==> config.mk <==
export PLATFORM = asap7
export DESIGN_NAME = tx_packet_scheduler_flat
export DESIGN_NICKNAME = d
export VERILOG_FILES = /design/src/rtl/tx_packet_scheduler_if.sv /design/src/rtl/tx_packet_scheduler.sv /design/src/flat_wrapper.sv
export SDC_FILE = /design/constraint.sdc
export NUM_CORES = 1
export LEC_CHECK = 0
export BUFFER_PORTS_ARGS = -buffer_cell BUFx3_ASAP7_75t_R
export CAP_MARGIN = 20
export CORE_MARGIN = 1
export CORE_UTILIZATION = 54
export CORNER = WC
export CTS_BUF_LIST = BUFx4_ASAP7_75t_R BUFx8_ASAP7_75t_R
export CTS_CLUSTER_DIAMETER = 50
export DETAILED_ROUTE_END_ITERATION = 12
export PLACE_DENSITY = 0.84
export SLEW_MARGIN = 40
export SYNTH_ARGS = -nofsm -noshare
export SYNTH_HDL_FRONTEND = slang
export SYNTH_SLANG_ARGS = --single-unit
==> constraint.sdc <==
# times in ps, capacitances in fF
create_clock -name clk -period 330 [get_ports clk]
set_input_delay 33 -clock clk [delete_from_list [all_inputs] [get_ports clk]]
set_output_delay 33 -clock clk [all_outputs]
set_load 1 [all_outputs]
==> src/rtl/tx_packet_scheduler_if.sv <==
// tx_packet_scheduler_if
// Groups the requester handshakes and the encoder-facing packet bus of the
// TX packet scheduler.
//   slave  : scheduler side (takes requests and tx_done, drives grants and
//            the packet type/size towards the encoder)
//   master : requester/encoder side (the mirror image of slave)
// Signals:
//   hs_req/hs_nak/hs_grant      handshake (ACK/NAK) requester
//   data_req/data_size/data_grant   DATA packet requester
//   tx_packet/tx_packet_data_size   packet type and payload size to encoder
//   tx_done                     end-of-packet pulse from encoder
//   size_err/tx_abort/busy      status pulses and busy level
interface tx_packet_scheduler_if;
  logic       hs_req;
  logic       hs_nak;
  logic       hs_grant;
  logic       data_req;
  logic [6:0] data_size;
  logic       data_grant;
  logic [1:0] tx_packet;
  logic [6:0] tx_packet_data_size;
  logic       tx_done;
  logic       size_err;
  logic       tx_abort;
  logic       busy;

  modport slave (
    input  hs_req, hs_nak, data_req, data_size, tx_done,
    output hs_grant, data_grant, tx_packet, tx_packet_data_size,
           size_err, tx_abort, busy
  );

  modport master (
    output hs_req, hs_nak, data_req, data_size, tx_done,
    input  hs_grant, data_grant, tx_packet, tx_packet_data_size,
           size_err, tx_abort, busy
  );
endinterface

==> src/rtl/tx_packet_scheduler.sv <==
// tx_packet_scheduler
// Shares one USB TX packet encoder between the handshake responder (ACK/NAK)
// and the data path (DATA packets). A granted packet type and size are held
// towards the encoder until tx_done, then an idle gap of GAP_CYCLES clocks
// is enforced before the next grant. Handshakes win over data requests.
// Ports:
//   clk  system clock
//   rst  synchronous reset, active-high
//   bus  tx_packet_scheduler_if.slave (requests, grants, encoder bus, status)
// Parameters:
//   GAP_CYCLES   idle clocks after tx_done before the next grant (0 = none)
//   MAX_SIZE     largest DATA payload; larger requests are clamped + size_err
//   WDOG_CYCLES  ACTIVE-state watchdog limit
// Optional feature:
//   TX_SCHED_WATCHDOG_EN  when defined, a 13-bit watchdog aborts a packet that
//   never sees tx_done; otherwise ACTIVE waits forever and tx_abort is 0.
module tx_packet_scheduler #(
  parameter int GAP_CYCLES  = 16,
  parameter int MAX_SIZE    = 64,
  parameter int WDOG_CYCLES = 4096
) (
  input logic                  clk,
  input logic                  rst,
  tx_packet_scheduler_if.slave bus
);

  typedef enum logic [1:0] {
    IDLE,
    ACTIVE,
    GAP
  } state_t;

  // Gap counter loads GAP_CYCLES-1, so it needs clog2(GAP_CYCLES) bits.
  localparam int GAP_W = (GAP_CYCLES > 1) ? $clog2(GAP_CYCLES) : 1;
  localparam logic [GAP_W-1:0] GAP_LOAD = GAP_W'((GAP_CYCLES > 0) ? GAP_CYCLES - 1 : 0);
  localparam logic [6:0] MAX_SIZE_V = 7'(MAX_SIZE);

  // Reject parameter values the fixed-width logic cannot represent.
  if (MAX_SIZE < 0 || MAX_SIZE > 127) begin : g_bad_max_size
    $error("tx_packet_scheduler: MAX_SIZE must be within 0..127");
  end
  if (GAP_CYCLES < 0) begin : g_bad_gap
    $error("tx_packet_scheduler: GAP_CYCLES must not be negative");
  end
  if (WDOG_CYCLES < 1 || WDOG_CYCLES > 8191) begin : g_bad_wdog
    $error("tx_packet_scheduler: WDOG_CYCLES must be within 1..8191");
  end

  state_t           state, state_nxt;
  logic [GAP_W-1:0] gap_cnt, gap_nxt;
  logic [1:0]       pkt_q, pkt_nxt;
  logic [6:0]       size_q, size_nxt;
  logic             hs_grant_q, hs_grant_nxt;
  logic             data_grant_q, data_grant_nxt;
  logic             size_err_q, size_err_nxt;
  logic             busy_q;

`ifdef TX_SCHED_WATCHDOG_EN
  localparam logic [12:0] WDOG_LAST = 13'(WDOG_CYCLES - 1);
  logic [12:0] wdog_cnt, wdog_nxt;
  logic        abort_q, abort_nxt;
`endif

  // Next-state and next-output logic. Pulse outputs default to 0 so they
  // last exactly one cycle; packet type/size default to holding.
  always_comb begin
    state_nxt      = state;
    gap_nxt        = gap_cnt;
    pkt_nxt        = pkt_q;
    size_nxt       = size_q;
    hs_grant_nxt   = 1'b0;
    data_grant_nxt = 1'b0;
    size_err_nxt   = 1'b0;
`ifdef TX_SCHED_WATCHDOG_EN
    wdog_nxt       = wdog_cnt;
    abort_nxt      = 1'b0;
`endif
    case (state)
      IDLE: begin
        if (bus.hs_req) begin
          state_nxt    = ACTIVE;
          pkt_nxt      = bus.hs_nak ? 2'b11 : 2'b10;
          size_nxt     = 7'd0;
          hs_grant_nxt = 1'b1;
`ifdef TX_SCHED_WATCHDOG_EN
          wdog_nxt     = 13'd0;
`endif
        end else if (bus.data_req) begin
          state_nxt      = ACTIVE;
          pkt_nxt        = 2'b01;
          data_grant_nxt = 1'b1;
          if (bus.data_size > MAX_SIZE_V) begin
            size_nxt     = MAX_SIZE_V;
            size_err_nxt = 1'b1;
          end else begin
            size_nxt = bus.data_size;
          end
`ifdef TX_SCHED_WATCHDOG_EN
          wdog_nxt = 13'd0;
`endif
        end
      end
      ACTIVE: begin
        // Completion and watchdog expiry share the same exit path; a
        // tx_done arriving together with expiry counts as a normal finish.
        if (bus.tx_done
`ifdef TX_SCHED_WATCHDOG_EN
            || (wdog_cnt == WDOG_LAST)
`endif
           ) begin
          pkt_nxt  = 2'b00;
          size_nxt = 7'd0;
          if (GAP_CYCLES == 0) begin
            state_nxt = IDLE;
          end else begin
            state_nxt = GAP;
            gap_nxt   = GAP_LOAD;
          end
`ifdef TX_SCHED_WATCHDOG_EN
          abort_nxt = !bus.tx_done;
`endif
        end
`ifdef TX_SCHED_WATCHDOG_EN
        else begin
          wdog_nxt = wdog_cnt + 13'd1;
        end
`endif
      end
      GAP: begin
        if (gap_cnt == '0) begin
          state_nxt = IDLE;
        end else begin
          gap_nxt = gap_cnt - 1'b1;
        end
      end
      default: begin
        state_nxt = IDLE;
        pkt_nxt   = 2'b00;
        size_nxt  = 7'd0;
      end
    endcase
  end

  // State and output registers. busy is registered from the next state so
  // it tracks state != IDLE without a combinational output path.
  always_ff @(posedge clk) begin
    if (rst) begin
      state        <= IDLE;
      gap_cnt      <= '0;
      pkt_q        <= 2'b00;
      size_q       <= 7'd0;
      hs_grant_q   <= 1'b0;
      data_grant_q <= 1'b0;
      size_err_q   <= 1'b0;
      busy_q       <= 1'b0;
`ifdef TX_SCHED_WATCHDOG_EN
      wdog_cnt     <= 13'd0;
      abort_q      <= 1'b0;
`endif
    end else begin
      state        <= state_nxt;
      gap_cnt      <= gap_nxt;
      pkt_q        <= pkt_nxt;
      size_q       <= size_nxt;
      hs_grant_q   <= hs_grant_nxt;
      data_grant_q <= data_grant_nxt;
      size_err_q   <= size_err_nxt;
      busy_q       <= (state_nxt != IDLE);
`ifdef TX_SCHED_WATCHDOG_EN
      wdog_cnt     <= wdog_nxt;
      abort_q      <= abort_nxt;
`endif
    end
  end

  assign bus.tx_packet           = pkt_q;
  assign bus.tx_packet_data_size = size_q;
  assign bus.hs_grant            = hs_grant_q;
  assign bus.data_grant          = data_grant_q;
  assign bus.size_err            = size_err_q;
  assign bus.busy                = busy_q;
`ifdef TX_SCHED_WATCHDOG_EN
  assign bus.tx_abort            = abort_q;
`else
  assign bus.tx_abort            = 1'b0;
`endif

endmodule
==> src/flat_wrapper.sv <==
// flat-port wrapper written by rule: the top's interface ports become plain ports
module tx_packet_scheduler_flat 
#(
  parameter int GAP_CYCLES  = 16,
  parameter int MAX_SIZE    = 64,
  parameter int WDOG_CYCLES = 4096
)
  (clk, rst, bus_hs_req, bus_hs_nak, bus_data_req, bus_data_size, bus_tx_done, bus_hs_grant, bus_data_grant, bus_tx_packet, bus_tx_packet_data_size, bus_size_err, bus_tx_abort, bus_busy);
  tx_packet_scheduler_if bus_i ();
  input logic clk;
  input logic rst;
  input wire logic [$bits(bus_i.hs_req)-1:0] bus_hs_req;
  input wire logic [$bits(bus_i.hs_nak)-1:0] bus_hs_nak;
  input wire logic [$bits(bus_i.data_req)-1:0] bus_data_req;
  input wire logic [$bits(bus_i.data_size)-1:0] bus_data_size;
  input wire logic [$bits(bus_i.tx_done)-1:0] bus_tx_done;
  output wire logic [$bits(bus_i.hs_grant)-1:0] bus_hs_grant;
  output wire logic [$bits(bus_i.data_grant)-1:0] bus_data_grant;
  output wire logic [$bits(bus_i.tx_packet)-1:0] bus_tx_packet;
  output wire logic [$bits(bus_i.tx_packet_data_size)-1:0] bus_tx_packet_data_size;
  output wire logic [$bits(bus_i.size_err)-1:0] bus_size_err;
  output wire logic [$bits(bus_i.tx_abort)-1:0] bus_tx_abort;
  output wire logic [$bits(bus_i.busy)-1:0] bus_busy;
  assign bus_i.hs_req = bus_hs_req;
  assign bus_i.hs_nak = bus_hs_nak;
  assign bus_i.data_req = bus_data_req;
  assign bus_i.data_size = bus_data_size;
  assign bus_i.tx_done = bus_tx_done;
  assign bus_hs_grant = bus_i.hs_grant;
  assign bus_data_grant = bus_i.data_grant;
  assign bus_tx_packet = bus_i.tx_packet;
  assign bus_tx_packet_data_size = bus_i.tx_packet_data_size;
  assign bus_size_err = bus_i.size_err;
  assign bus_tx_abort = bus_i.tx_abort;
  assign bus_busy = bus_i.busy;
  tx_packet_scheduler #(.GAP_CYCLES(GAP_CYCLES), .MAX_SIZE(MAX_SIZE), .WDOG_CYCLES(WDOG_CYCLES)) u_core (.clk(clk), .rst(rst), .bus(bus_i));
endmodule
# [After elaboration in Yosys (flattened, before gate mapping)]
# Index checks and enable logic that the tools add are counted.
[totals] out_inout_bits=14 in_bits=13 register_bits=19 word_cells=48
[op_classes] order_cmp=1 bitwise=3 reduce_logical=9 eq_ne=5 mux=21 addsub=1
[ops] cell="two-way mux 7 bit" count=4
[ops] cell="one-hot mux 7 bit (3 select lines)" count=1
[ops] cell="two-way mux 2 bit" count=7
[ops] cell="one-hot mux 2 bit (3 select lines)" count=2
[ops] cell="two-way mux 4 bit" count=2
[ops] cell="one-hot mux 4 bit (2 select lines)" count=1
[ops] cell="> comparator 7 bit, second input constant" count=1
[ops] cell="AND reduction 3 bit" count=2
[ops] cell="zero test 4 bit" count=1
[ops] cell="two-way mux 1 bit" count=4
[ops] cell="!= test 2 bit, second input constant" count=2
[ops] cell="nonzero test 2 bit" count=2
[ops] cell="OR reduction 4 bit" count=1
[ops] cell="subtractor 4 x 1 -> 4 bit, second input constant" count=1
[ops] cell="!= test 3 bit, second input constant" count=1
[ops] cell="NOT 1 bit" count=3
[ops] cell="OR reduction 3 bit" count=1
[ops] cell="== test 2 x 1 -> 1 bit, second input constant" count=1
[ops] cell="== test 2 bit, second input constant" count=1
[ops] cell="zero test 2 bit" count=1
[ops] cell="OR reduction 2 bit" count=1

# [Logic depth before layout (Yosys ltp)]
# Gate-level depths: netlist (run 1).
[depth] depth_word=5 ltp_mapped=6 ltp_nobuf=4

# [Worst setup path after synthesis (run 1)]
# Ideal clock, no wire load.
[synth_timing] path_kind="register to register" start="reg u_core.state[0]" end="reg u_core.size_q[0] (netlist: u_core.bus.tx_packet_data_size[0])" slack_ps=18.5 arrival_ps=284.2 path_stages_with_launch=7 n_path_buf=2 period_less_slack_ps=311.5 setup_ps=27.3 t_required_ps=302.7 path_cell_list="DFFHQNx1 BUFx12f NAND2x2 OR2x6 AND3x2 AO32x1 BUFx3"
[synth_via] elab_chain_len=3 word_cells_on_any_way=8 classes_between="eq/ne (4); mux (1); bitwise (1); reduce/logical (2)"
[synth_lines] element="start: declaration" line="tx_packet_scheduler.sv:49" source="state_t state, state_nxt;"
[synth_lines] element="start signal: assignment" line="tx_packet_scheduler.sv:161" source="state <= state_nxt;"
[synth_lines] element="== test 2 x 1 -> 1 bit, or another cell as far along" line="tx_packet_scheduler.sv:78" source="case (state)"
[synth_lines] element="!= test 2 bit (no line), or another cell as far along"
[synth_lines] element="AND reduction 3 bit (no line)"
[synth_lines] element="end signal: assignment" line="tx_packet_scheduler.sv:164" source="size_q <= size_nxt;"
[synth_lines] element="end: declaration" line="tx_packet_scheduler.sv:52" source="logic [6:0] size_q, size_nxt;"
# Parallel ways exist; a longest one is shown, timed or not.
# A chain may end at the register's enable or synchronous reset.

# [Final worst setup path (run 1)]
[layout_timing] start="reg u_core.state[1]" end="reg u_core.size_q[3] (netlist: u_core.bus.tx_packet_data_size[3])"
# The elaborated chain is that of the path after synthesis.

==> results_dict.tcl, run 1 <==
set metrics [dict create \
    clkTransAtPathRegs_ps 32 \
    critPathKind "register to register" \
    power.density_mw_per_mm2 7241 \
    numCtsBuffers 3 \
    dp.cells 153 \
    cts_tree "built" \
    dp_hpwl_um 178.1 \
    std_cell_rows 18 \
    required_ps 384 \
    globalplace.congestion 0.4721 \
    coreArea_sq_um 23.88 \
    p_sw_mw 0.03057 \
    drive_gt1_frac 0.4394 \
    cp.arrival_ps 365 \
    ys.flop_type "DFFHQNx1" \
    setup_ws_ps 19.12 \
    grt_usage 0.06356 \
    ys_types 30 \
    clk_path_buf_depth 2 \
    initial_utilization 0.5549 \
    p_total_mw 0.1216 \
    slew_headroom 0.6889 \
    m3_usage 0.1248 \
    place_area_sq_um 15.59 \
    p_leak_nw 205.6 \
    power.share.switching 0.2514 \
    grt_pass1_wl_um 386 \
    end_kind "register" \
    avgSynthCellArea_sq_um 0.1352 \
    h-tree-depth 1 \
    die_w_um 6.954 \
    worst_slew_pin_slew_ps 99.55 \
    ioPinCount 27 \
    wirelength_um 228 \
    setup_violations 0 \
    ir_drop_uv 4194 \
    cts_sinks 19 \
    io_buffers 25 \
    detail-route-antenna-nets 0 \
    slew_viol_final 0 \
    grtUsagem2 0.1219 \
    combPwrFrac 0.230 \
    nets 146 \
    p_clk_frac 0.270 \
    m4_usage 0.01956 \
    seqPwrFrac 0.501 \
    fin_setup_tns_ps 0 \
    synth_nets 111 \
    dieArea_sq_um 48.36 \
    maxCapViolCount 0 \
    fillCellCount 131 \
    grt_max_degree 12 \
    cts_resized 0 \
    grt_pass1_vias 904 \
    rsz0062_at_grt "false" \
    final_hold_viol_count 0 \
    synthArstFlopShare 0 \
    finalInstanceArea_sq_um 16.80 \
    worstPathMaxFanout 5 \
    period_share 0.9420 \
    num_antenna_cells 0 \
    start_kind "register" \
    grt-ovfl-total 0 \
    pre_cts_slack_ps 18.59 \
    busiest_layer "M3" \
    ys_warn_count 1 \
    syn_to_final_growth_pct 26.74 \
    drcViolationCount 0 \
    clk_latency_ps 73 \
    syn_area_sq_um 13.25 \
    ctsRootBufferMaster "BUFx4" \
    drt_iter0_markers 22 \
    drt-wirelength-per-cell_um 1.357 \
    finClkSkew_ps 2.790 \
    max_clock_freq_mhz 3217 \
    fin_cells 168 \
    fp.dieH_um 6.954 \
    status "completed" \
    vias 924 \
    vias_per_cell 5.500 \
    intPower_mw 0.09084 \
    ys_seq_elements 19 \
    netlist_instances 98 \
    seq_area_frac_synth 0.4180 \
    timing.final.crit_period_ps 310.9 \
    drtPass1Iterations 2 \
    hold_path.class "input pin to register" \
]
-- cell usage in the layout (no fill, tap or decap), drive strengths merged --
master	Yosys	routed
OAI21	1	1
NAND2	4	4
DFFHQN	19	19
XOR2	1	1
AOI211	2	2
AND2	2	2
OR3	2	2
AO21	5	5
AND4	3	3
OR2	1	1
XNOR2	1	1
TIELO	1	1
INV	20	20
AOI221	2	2
BUF	10	44
AND5	3	3
AND3	4	4
NOR2	5	5
OA21	3	3
AO32	6	6
OR4	1	1
AOI21	2	2
-- state kept, by name (all words and copies together) (netlist names) --
register	flops
u_core.bus.data_grant	1
u_core.bus.hs_grant	1
u_core.bus.tx_packet	2
u_core.bus.busy	1
u_core.state	2
u_core.bus.size_err	1
u_core.bus.tx_packet_data_size	7
u_core.gap_cnt	4
-- cells in the mapped netlist (2+ instances only) --
| cell type | number | area, sq um |
|---|---|---|
| NOR2x1 | 5 | 0.4374 |
| AOI211x1 | 2 | 0.3499 |
| DFFHQNx1 | 19 | 5.540 |
| BUFx3 | 6 | 0.5249 |
| INVx1 | 18 | 0.7873 |
| OA21x2 | 3 | 0.3062 |
| AND5x1 | 2 | 0.2333 |
| AND3x1 | 3 | 0.2624 |
| AOI21x1 | 2 | 0.2333 |
| AND4x1 | 2 | 0.2041 |
| AOI221x1 | 2 | 0.4082 |
| NAND2x1 | 3 | 0.2624 |
| AND2x2 | 2 | 0.1750 |
| OR3x1 | 2 | 0.1750 |
| AO21x1 | 5 | 0.4374 |
| BUFx2 | 2 | 0.1458 |
| BUFx12f | 2 | 0.5249 |
| AO32x1 | 6 | 0.6998 |
-- cells by family after synthesis --
family | Yosys count | synth area share
AO/OA/AOI/OAI | 21 | 0.1925
AND/OR/NAND/NOR | 25 | 0.2024
flip-flops | 19 | 0.4180
XOR/XNOR | 2 | 0.02420
buffers and inverters | 30 | 0.1595
other | 1 | 0.003300
-- routing by layer --
metal / share of wire / wire (um)
M6: 0 / 0
M7: 0 / 0
M4: 0.070 / 16
M2: 0.36 / 82
M3: 0.49 / 112
M5: 0.066 / 15
-- cell type report --
cell class	count	area, sq um	area share
multi-input cells	48	5.555	0.3307
repair buffers	40	3.281	0.1953
tie cells	1	0.04374	0.002604
inverters	20	0.9185	0.05469
well taps	36	1.050	0.06250
clock buffers	4	0.4082	0.02431
flip-flops and latches	19	5.540	0.3299
-- what timing repair did --
item / 4_1_cts / 5_1_grt
hold endpoints to repair: 15 / 0
hold buffers: 11 / 0
setup buffers: 0 / 0
-- path summary, 6_finish.rpt --
path | startpoint | depth (start not counted) | slack, ps | to
worst max-delay path | u_core.state[1] | 4 | 19 | u_core.bus.tx_packet_data_size[3]
worst min-delay path | bus_data_size[6] | 3 | 9 | u_core.bus.size_err
worst max register to register | u_core.state[1] | 4 | 19 | u_core.bus.tx_packet_data_size[3]
worst min register to register | u_core.bus.tx_packet_data_size[2] | 2 | 96 | u_core.bus.tx_packet_data_size[2]
-- power by group through the flow --
stage | clock [mW] | sequential, mW | combinational [mW]
2_1_floorplan | 0 | 0.0628 | 0.0204
3_3_place_gp | 0 | 0.0628 | 0.0257
5_1_grt | 0.0350 | 0.0611 | 0.0292
6_report | 0.0328 | 0.0609 | 0.0279
4_1_cts | 0.0328 | 0.0609 | 0.0280
3_5_place_dp | 0 | 0.0629 | 0.0261
-- per-stage QoR --
stage	hold WS, ps	utilization
final	9.273	0.7033
after global routing	7.476	0.7033
after CTS	8.582	0.7033
after detailed placement	64.57	0.6526
after global placement	63.83	0.6526
after floorplan	35.86	-
-- critical path, stage by stage (launching register included) --
cell	delay, ps
DFFHQNx1	119
INVx3	29
OAI21x1	40
AND3x2	59
AO32x1	43
Power figures use the tool's default switching activity.
==> run 2: changes to the inputs <==
--- a/config.mk
+++ b/config.mk
@@ -7,13 +7,13 @@
 export LEC_CHECK = 0
 export BUFFER_PORTS_ARGS = -buffer_cell BUFx3_ASAP7_75t_R
 export CAP_MARGIN = 20
-export CORE_MARGIN = 1
+export CORE_MARGIN = 2.5
 export CORE_UTILIZATION = 54
 export CORNER = WC
 export CTS_BUF_LIST = BUFx4_ASAP7_75t_R BUFx8_ASAP7_75t_R
 export CTS_CLUSTER_DIAMETER = 50
 export DETAILED_ROUTE_END_ITERATION = 12
-export PLACE_DENSITY = 0.84
+export PLACE_DENSITY = 0.92
 export SLEW_MARGIN = 40
 export SYNTH_ARGS = -nofsm -noshare
 export SYNTH_HDL_FRONTEND = slang
==> run 2 against run 1 <==
Against the previous run:
- non-clock buffer count unchanged
- clock power is 9.8% lower
- sequential share of layout area up 0.20 points
- global-route usage down 2.8 points
- maximum frequency shrank 0.58%
- die area increased by 100%
- final area fell by 0.61%
==> results_dict.tcl, run 2 (synthesis results as in run 1) <==
set metrics [dict create \
    status "completed" \
    worstPathMaxFanout 5 \
    drcViolationCount 0 \
    dp_hpwl_um 217.6 \
    ir_drop_uv 3781 \
    maxCapViolCount 0 \
    clkTransAtPathRegs_ps 33 \
    place_area_sq_um 15.53 \
    cts_sinks 19 \
    detail-route-antenna-nets 0 \
    vias 953 \
    slew_viol_final 0 \
    ctsRootBufferMaster "BUFx4" \
    coreArea_sq_um 22.56 \
    nets 146 \
    required_ps 385 \
    end_kind "register" \
    timing.final.crit_period_ps 312.7 \
    numCtsBuffers 3 \
    max_clock_freq_mhz 3198 \
    syn_to_final_growth_pct 25.96 \
    power.share.switching 0.2632 \
    p_leak_nw 204.7 \
    vias_per_cell 5.741 \
    finClkSkew_ps 2.687 \
    io_buffers 25 \
    std_cell_rows 17 \
    cts_tree "built" \
    intPower_mw 0.08724 \
    crit_chain "INVx3, OAI21x1, AND3x2, AO32x1" \
    seqPwrFrac 0.512 \
    grt-ovfl-total 0 \
    hold_path.class "input pin to register" \
    fp.dieH_um 9.954 \
    clk_latency_ps 73 \
    num_antenna_cells 0 \
    wirelength_um 275 \
    initial_utilization 0.5876 \
    grt_pass1_vias 984 \
    period_share 0.9476 \
    p_clk_frac 0.250 \
    power.density_mw_per_mm2 7109 \
    largest_reg_flops 7 \
    setup_violations 0 \
    clk_path_buf_depth 2 \
    cp_slowest_cell "DFFHQNx1" \
    most-common-layout-cells "BUFx3, DFFHQNx1, INVx1" \
    cts_setup_buffers 0 \
    globalplace.congestion 0.4802 \
    die_w_um 9.954 \
    start_kind "register" \
    drtPass1Iterations 2 \
    grt_usage 0.03596 \
    final_hold_viol_count 0 \
    grt_pass1_wl_um 454 \
    critPathKind "register to register" \
    slew_headroom 0.6847 \
    finalInstanceArea_sq_um 16.69 \
    final_common_cell "BUFx3" \
    rsz0062_at_grt "false" \
    h-tree-depth 1 \
    ioPinCount 27 \
    cp.arrival_ps 368 \
    worst_slew_pin_slew_ps 100.9 \
    dieArea_sq_um 99.08 \
    grt_max_degree 12 \
    drt_iter0_markers 26 \
    drt-wirelength-per-cell_um 1.657 \
    combPwrFrac 0.238 \
    ff2ff_setup_slack_ps 17 \
    p_sw_mw 0.03123 \
    fin_setup_tns_ps 0 \
    drive_gt1_frac 0.4394 \
    cp_slowest_stage_delay_ps 120 \
]
==> run 2: cell count changes in the layout (fill, tap and decap cells not counted) <==
cell | previous run | this run
INVx2 | 1 | 2
BUFx4 | 4 | 3
==> run 2: layer usage <==
layer	global-route usage	vias up	wire length, um
M4	0.02534	21	36
M5	0.01528	0	19
M3	0.07158	70	131
M6	0	0	0
M1	-	391	-
M2	0.06349	471	88
M7	0	-	0
==> run 2: power groups by stage <==
stage / combinational (mW) / sequential, mW / clock, mW
2_1_floorplan: 0.0204 / 0.0628 / 0
3_3_place_gp: 0.0259 / 0.0627 / 0
3_5_place_dp: 0.0263 / 0.0628 / 0
4_1_cts: 0.0283 / 0.0608 / 0.0302
5_1_grt: 0.0297 / 0.0610 / 0.0320
6_report: 0.0282 / 0.0608 / 0.0296
==> run 2: cell type report <==
cell class	instances	area, sq um
Multi-Input combinational cell	48	5.555
Timing Repair Buffer	40	3.281
Tap cell	34	0.9914
Fill cell	116	5.861
Tie cell	1	0.04374
Inverter	20	0.9185
Clock buffer	3	0.3062
Clock inverter	1	0.05832
Sequential cell	19	5.540
==> run 2: path summary, 6_finish.rpt <==
kind / depth (start not counted) / start / end
worst max-delay path: 4 / u_core.state[1] / u_core.bus.tx_packet_data_size[0]
worst max register to register: 4 / u_core.state[1] / u_core.bus.tx_packet_data_size[0]
worst min register to register: 2 / u_core.bus.tx_packet_data_size[2] / u_core.bus.tx_packet_data_size[2]
worst min-delay path: 3 / bus_data_size[6] / u_core.bus.size_err
==> run 2: timing repair <==
action	CTS	global route
gates resized for setup	0	0
hold endpoints to repair	15	0
hold buffers	11	0
==> run 2: worst max-delay path, delay by kind of cell, from the launching register on <==
kind                   cells  cell delay (ps)
DFF                        1              120
and+or+nand+nor            1               60
buffers and inverters      1               29
AOI/OAI and AO/OA          2               85
==> run 2: stage by stage <==
stage	total power, mW	hold WS (ps)	cells	worst slack [ps]	utilization
2_1_floorplan	0.08326	35.86	98	18.49	-
3_3_place_gp	0.08863	63.79	151	27.90	0.6884
3_5_place_dp	0.08907	64.43	151	20.65	0.6884
4_1_cts	0.1193	6.352	166	21.07	0.7401
5_1_grt	0.1226	5.091	166	7.128	0.7401
6_report	0.1187	7.039	166	17.30	0.7401
==> run 3: changes to the inputs <==
--- a/config.mk
+++ b/config.mk
@@ -5,10 +5,11 @@
 export SDC_FILE = /design/constraint.sdc
 export NUM_CORES = 1
 export LEC_CHECK = 0
+export ABC_AREA = 1
 export BUFFER_PORTS_ARGS = -buffer_cell BUFx3_ASAP7_75t_R
 export CAP_MARGIN = 20
 export CORE_MARGIN = 2.5
-export CORE_UTILIZATION = 54
+export CORE_UTILIZATION = 55
 export CORNER = WC
 export CTS_BUF_LIST = BUFx4_ASAP7_75t_R BUFx8_ASAP7_75t_R
 export CTS_CLUSTER_DIAMETER = 50
==> run 3 against run 2 <==
Against the previous run:
- largest power group unchanged
- die area rose by 4.6%
- synthesized cell count grew 22%
- flip-flop and latch count unchanged
- clock power increased by 3%
- worst hold slack better by 5.6 ps
- critical path depth rose by 3
- sequential share of layout area is 3.6 points lower
- combinational power rose by 49%
- final area increased by 12%
- register-to-register slack lost 7 ps
- clock skew up 0.33 ps
==> results_dict.tcl, run 3 <==
set metrics [dict create \
    status "completed" \
    nets 168 \
    synthTopCellsByArea "DFFHQNx1, NOR2x1, AOI21x1, NAND2x1, INVx1" \
    synthTopCellsByCount "INVx1, DFFHQNx1, NOR2x1, NAND2x1, AOI21x1" \
    drive_gt1_frac 0.3377 \
    rsz0062_at_grt "false" \
    syn_area_sq_um 14.77 \
    dp_hpwl_um 238.3 \
    clkTransAtPathRegs_ps 33 \
    drtPass1Iterations 2 \
    required_ps 400 \
    yosysMostFrequentCell "INVx1" \
    initial_utilization 0.5924 \
    ctsRootBufferMaster "BUFx4" \
    dieArea_sq_um 103.7 \
    maxCapViolCount 0 \
    worst_slew_pin_slew_ps 115.9 \
    p_leak_nw 219.0 \
    hold_ws_ps 12.60 \
    fin_setup_tns_ps 0 \
    ys_warn_count 1 \
    finalInstanceArea_sq_um 18.71 \
    most-common-layout-cells "BUFx3, INVx1, DFFHQNx1" \
    netlist_instances 120 \
    h-tree-depth 1 \
    coreArea_sq_um 24.93 \
    ys_types 20 \
    largest_reg_flops 7 \
    max_clock_freq_mhz 3128 \
    m4WireLength_um 23 \
    hold_path.class "input pin to register" \
    numCtsBuffers 3 \
    wl_m2_um 99 \
    final_common_cell "BUFx3" \
    highest_layer "M5" \
    critPathKind "register to register" \
    timing.final.crit_period_ps 319.7 \
    fin_cells 190 \
    pre_cts_slack_ps 3.772 \
    fp.dieH_um 10.18 \
    globalplace.congestion 0.4709 \
    cp.arrival_ps 390 \
    io_buffers 25 \
    finClkSkew_ps 3.021 \
    clk_latency_ps 73 \
    vias 999 \
    slew_viol_final 0 \
    syn_to_final_growth_pct 26.65 \
    ys.flop_type "DFFHQNx1" \
    wl_m3_um 149 \
    grt_pass1_vias 1040 \
    place_area_sq_um 17.95 \
    drcViolationCount 0 \
    setup_ws_ps 10.26 \
    avgSynthCellArea_sq_um 0.1231 \
    ir_drop_uv 4137 \
    vias_per_cell 5.258 \
    synthArstFlopShare 0 \
    ioPinCount 27 \
    drt-wirelength-per-cell_um 1.532 \
    die_w_um 10.18 \
    grt-ovfl-total 0 \
    hold_start "bus_data_req" \
    std_cell_rows 18 \
    netlist.area_leader.share 0.3751 \
    wirelength_um 291 \
    grt_pass1_wl_um 467 \
    drt_iter0_markers 21 \
    end_kind "register" \
    detail-route-antenna-nets 0 \
    fillCellCount 136 \
    synth_top_cell_by_area "DFFHQNx1" \
    grt_usage 0.03541 \
    grt_max_degree 16 \
    period_share 0.9689 \
    synth_nets 133 \
    dp.cells 182 \
    cp-startpoint "u_core.state[0]" \
    seq_area_frac_synth 0.3751 \
    power.density_mw_per_mm2 7250 \
    setup_violations 0 \
    start_kind "register" \
    slew_headroom 0.6377 \
    worstPathMaxFanout 6 \
    final_hold_viol_count 0 \
    r2r-start "u_core.state[0]" \
    ys_seq_elements 19 \
    cts_sinks 19 \
    clk_path_buf_depth 2 \
    cts_tree "built" \
    num_antenna_cells 0 \
]
[run 3: cell count changes after synthesis, sizes merged, moves of 5 or more]
cell	previous run	this run
AO32	6	0
AOI21	2	11
BUF	10	3
INV	20	25
NAND2	4	15
NOR2	5	19
[run 3: through the flow]
| step | utilization | power [mW] |
|---|---|---|
| after floorplan | - | 0.09561 |
| after global routing | 0.7503 | 0.1402 |
| final | 0.7503 | 0.1356 |
| after detailed placement | 0.7199 | 0.1057 |
| after global placement | 0.7199 | 0.1049 |
| after CTS | 0.7404 | 0.1351 |
[run 3: cell type report]
cell class,instances,area (sq um),share of cell area
clock buffer,3,0.3062,0.01637
clock inverter,1,0.05832,0.003118
inverter,25,1.094,0.05846
multi-input combinational,72,7.713,0.4123
sequential,19,5.540,0.2962
tap,36,1.050,0.05612
tie,1,0.04374,0.002338
timing repair buffer,33,2.901,0.1551
[run 3: logic make-up (layout without fill, tap and decap cells)]
logic type | count (synthesis) | count (layout) | synth area share
AOI/OAI and AO/OA | 26 | 26 | 0.1955
buffers and inverters | 28 | 62 | 0.1037
other | 1 | 1 | 0.002962
DFF | 19 | 19 | 0.3751
and+or+nand+nor | 43 | 43 | 0.2902
xor gates and xnor gates | 3 | 3 | 0.03258
[run 3: repair_timing]
item	4_1_cts	5_1_grt
hold buffers	2	0
setup buffers	0	2
endpoints found under the setup margin	0	9
resized for setup	0	2
hold endpoints to repair	6	0
[run 3: path summary, 6_finish.rpt]
path | to | slack [ps] | cells past startpoint
min reg2reg | u_core.bus.tx_packet[0] | 79 | 1
max reg2reg | u_core.bus.tx_packet_data_size[3] | 10 | 7
max | u_core.bus.tx_packet_data_size[3] | 10 | 7
min | u_core.bus.data_grant | 13 | 4
[run 3: worst max-delay path: stages, from the launching register on]
cell and delay, ps:
DFFHQNx1 115, NAND2x2 40, NOR2x2 30, NOR2x2 31, BUFx4f 41, NOR2x1 19
NAND2x1 22, AOI21x1 16
[run 3: power by group]
part           internal (mW)  switching [mW]  total [mW]
Clock                 0.0135          0.0169      0.0304
Sequential            0.0600         0.00318      0.0632
Combinational         0.0207          0.0211      0.0420
[run 3: routing by layer]
| layer | track usage | vias to the layer above |
|---|---|---|
| M7 | 0 | - |
| M6 | 0 | 0 |
| M5 | 0.01853 | 0 |
| M4 | 0.01594 | 15 |
| M3 | 0.07538 | 41 |
| M2 | 0.06233 | 511 |
| M1 | - | 432 |
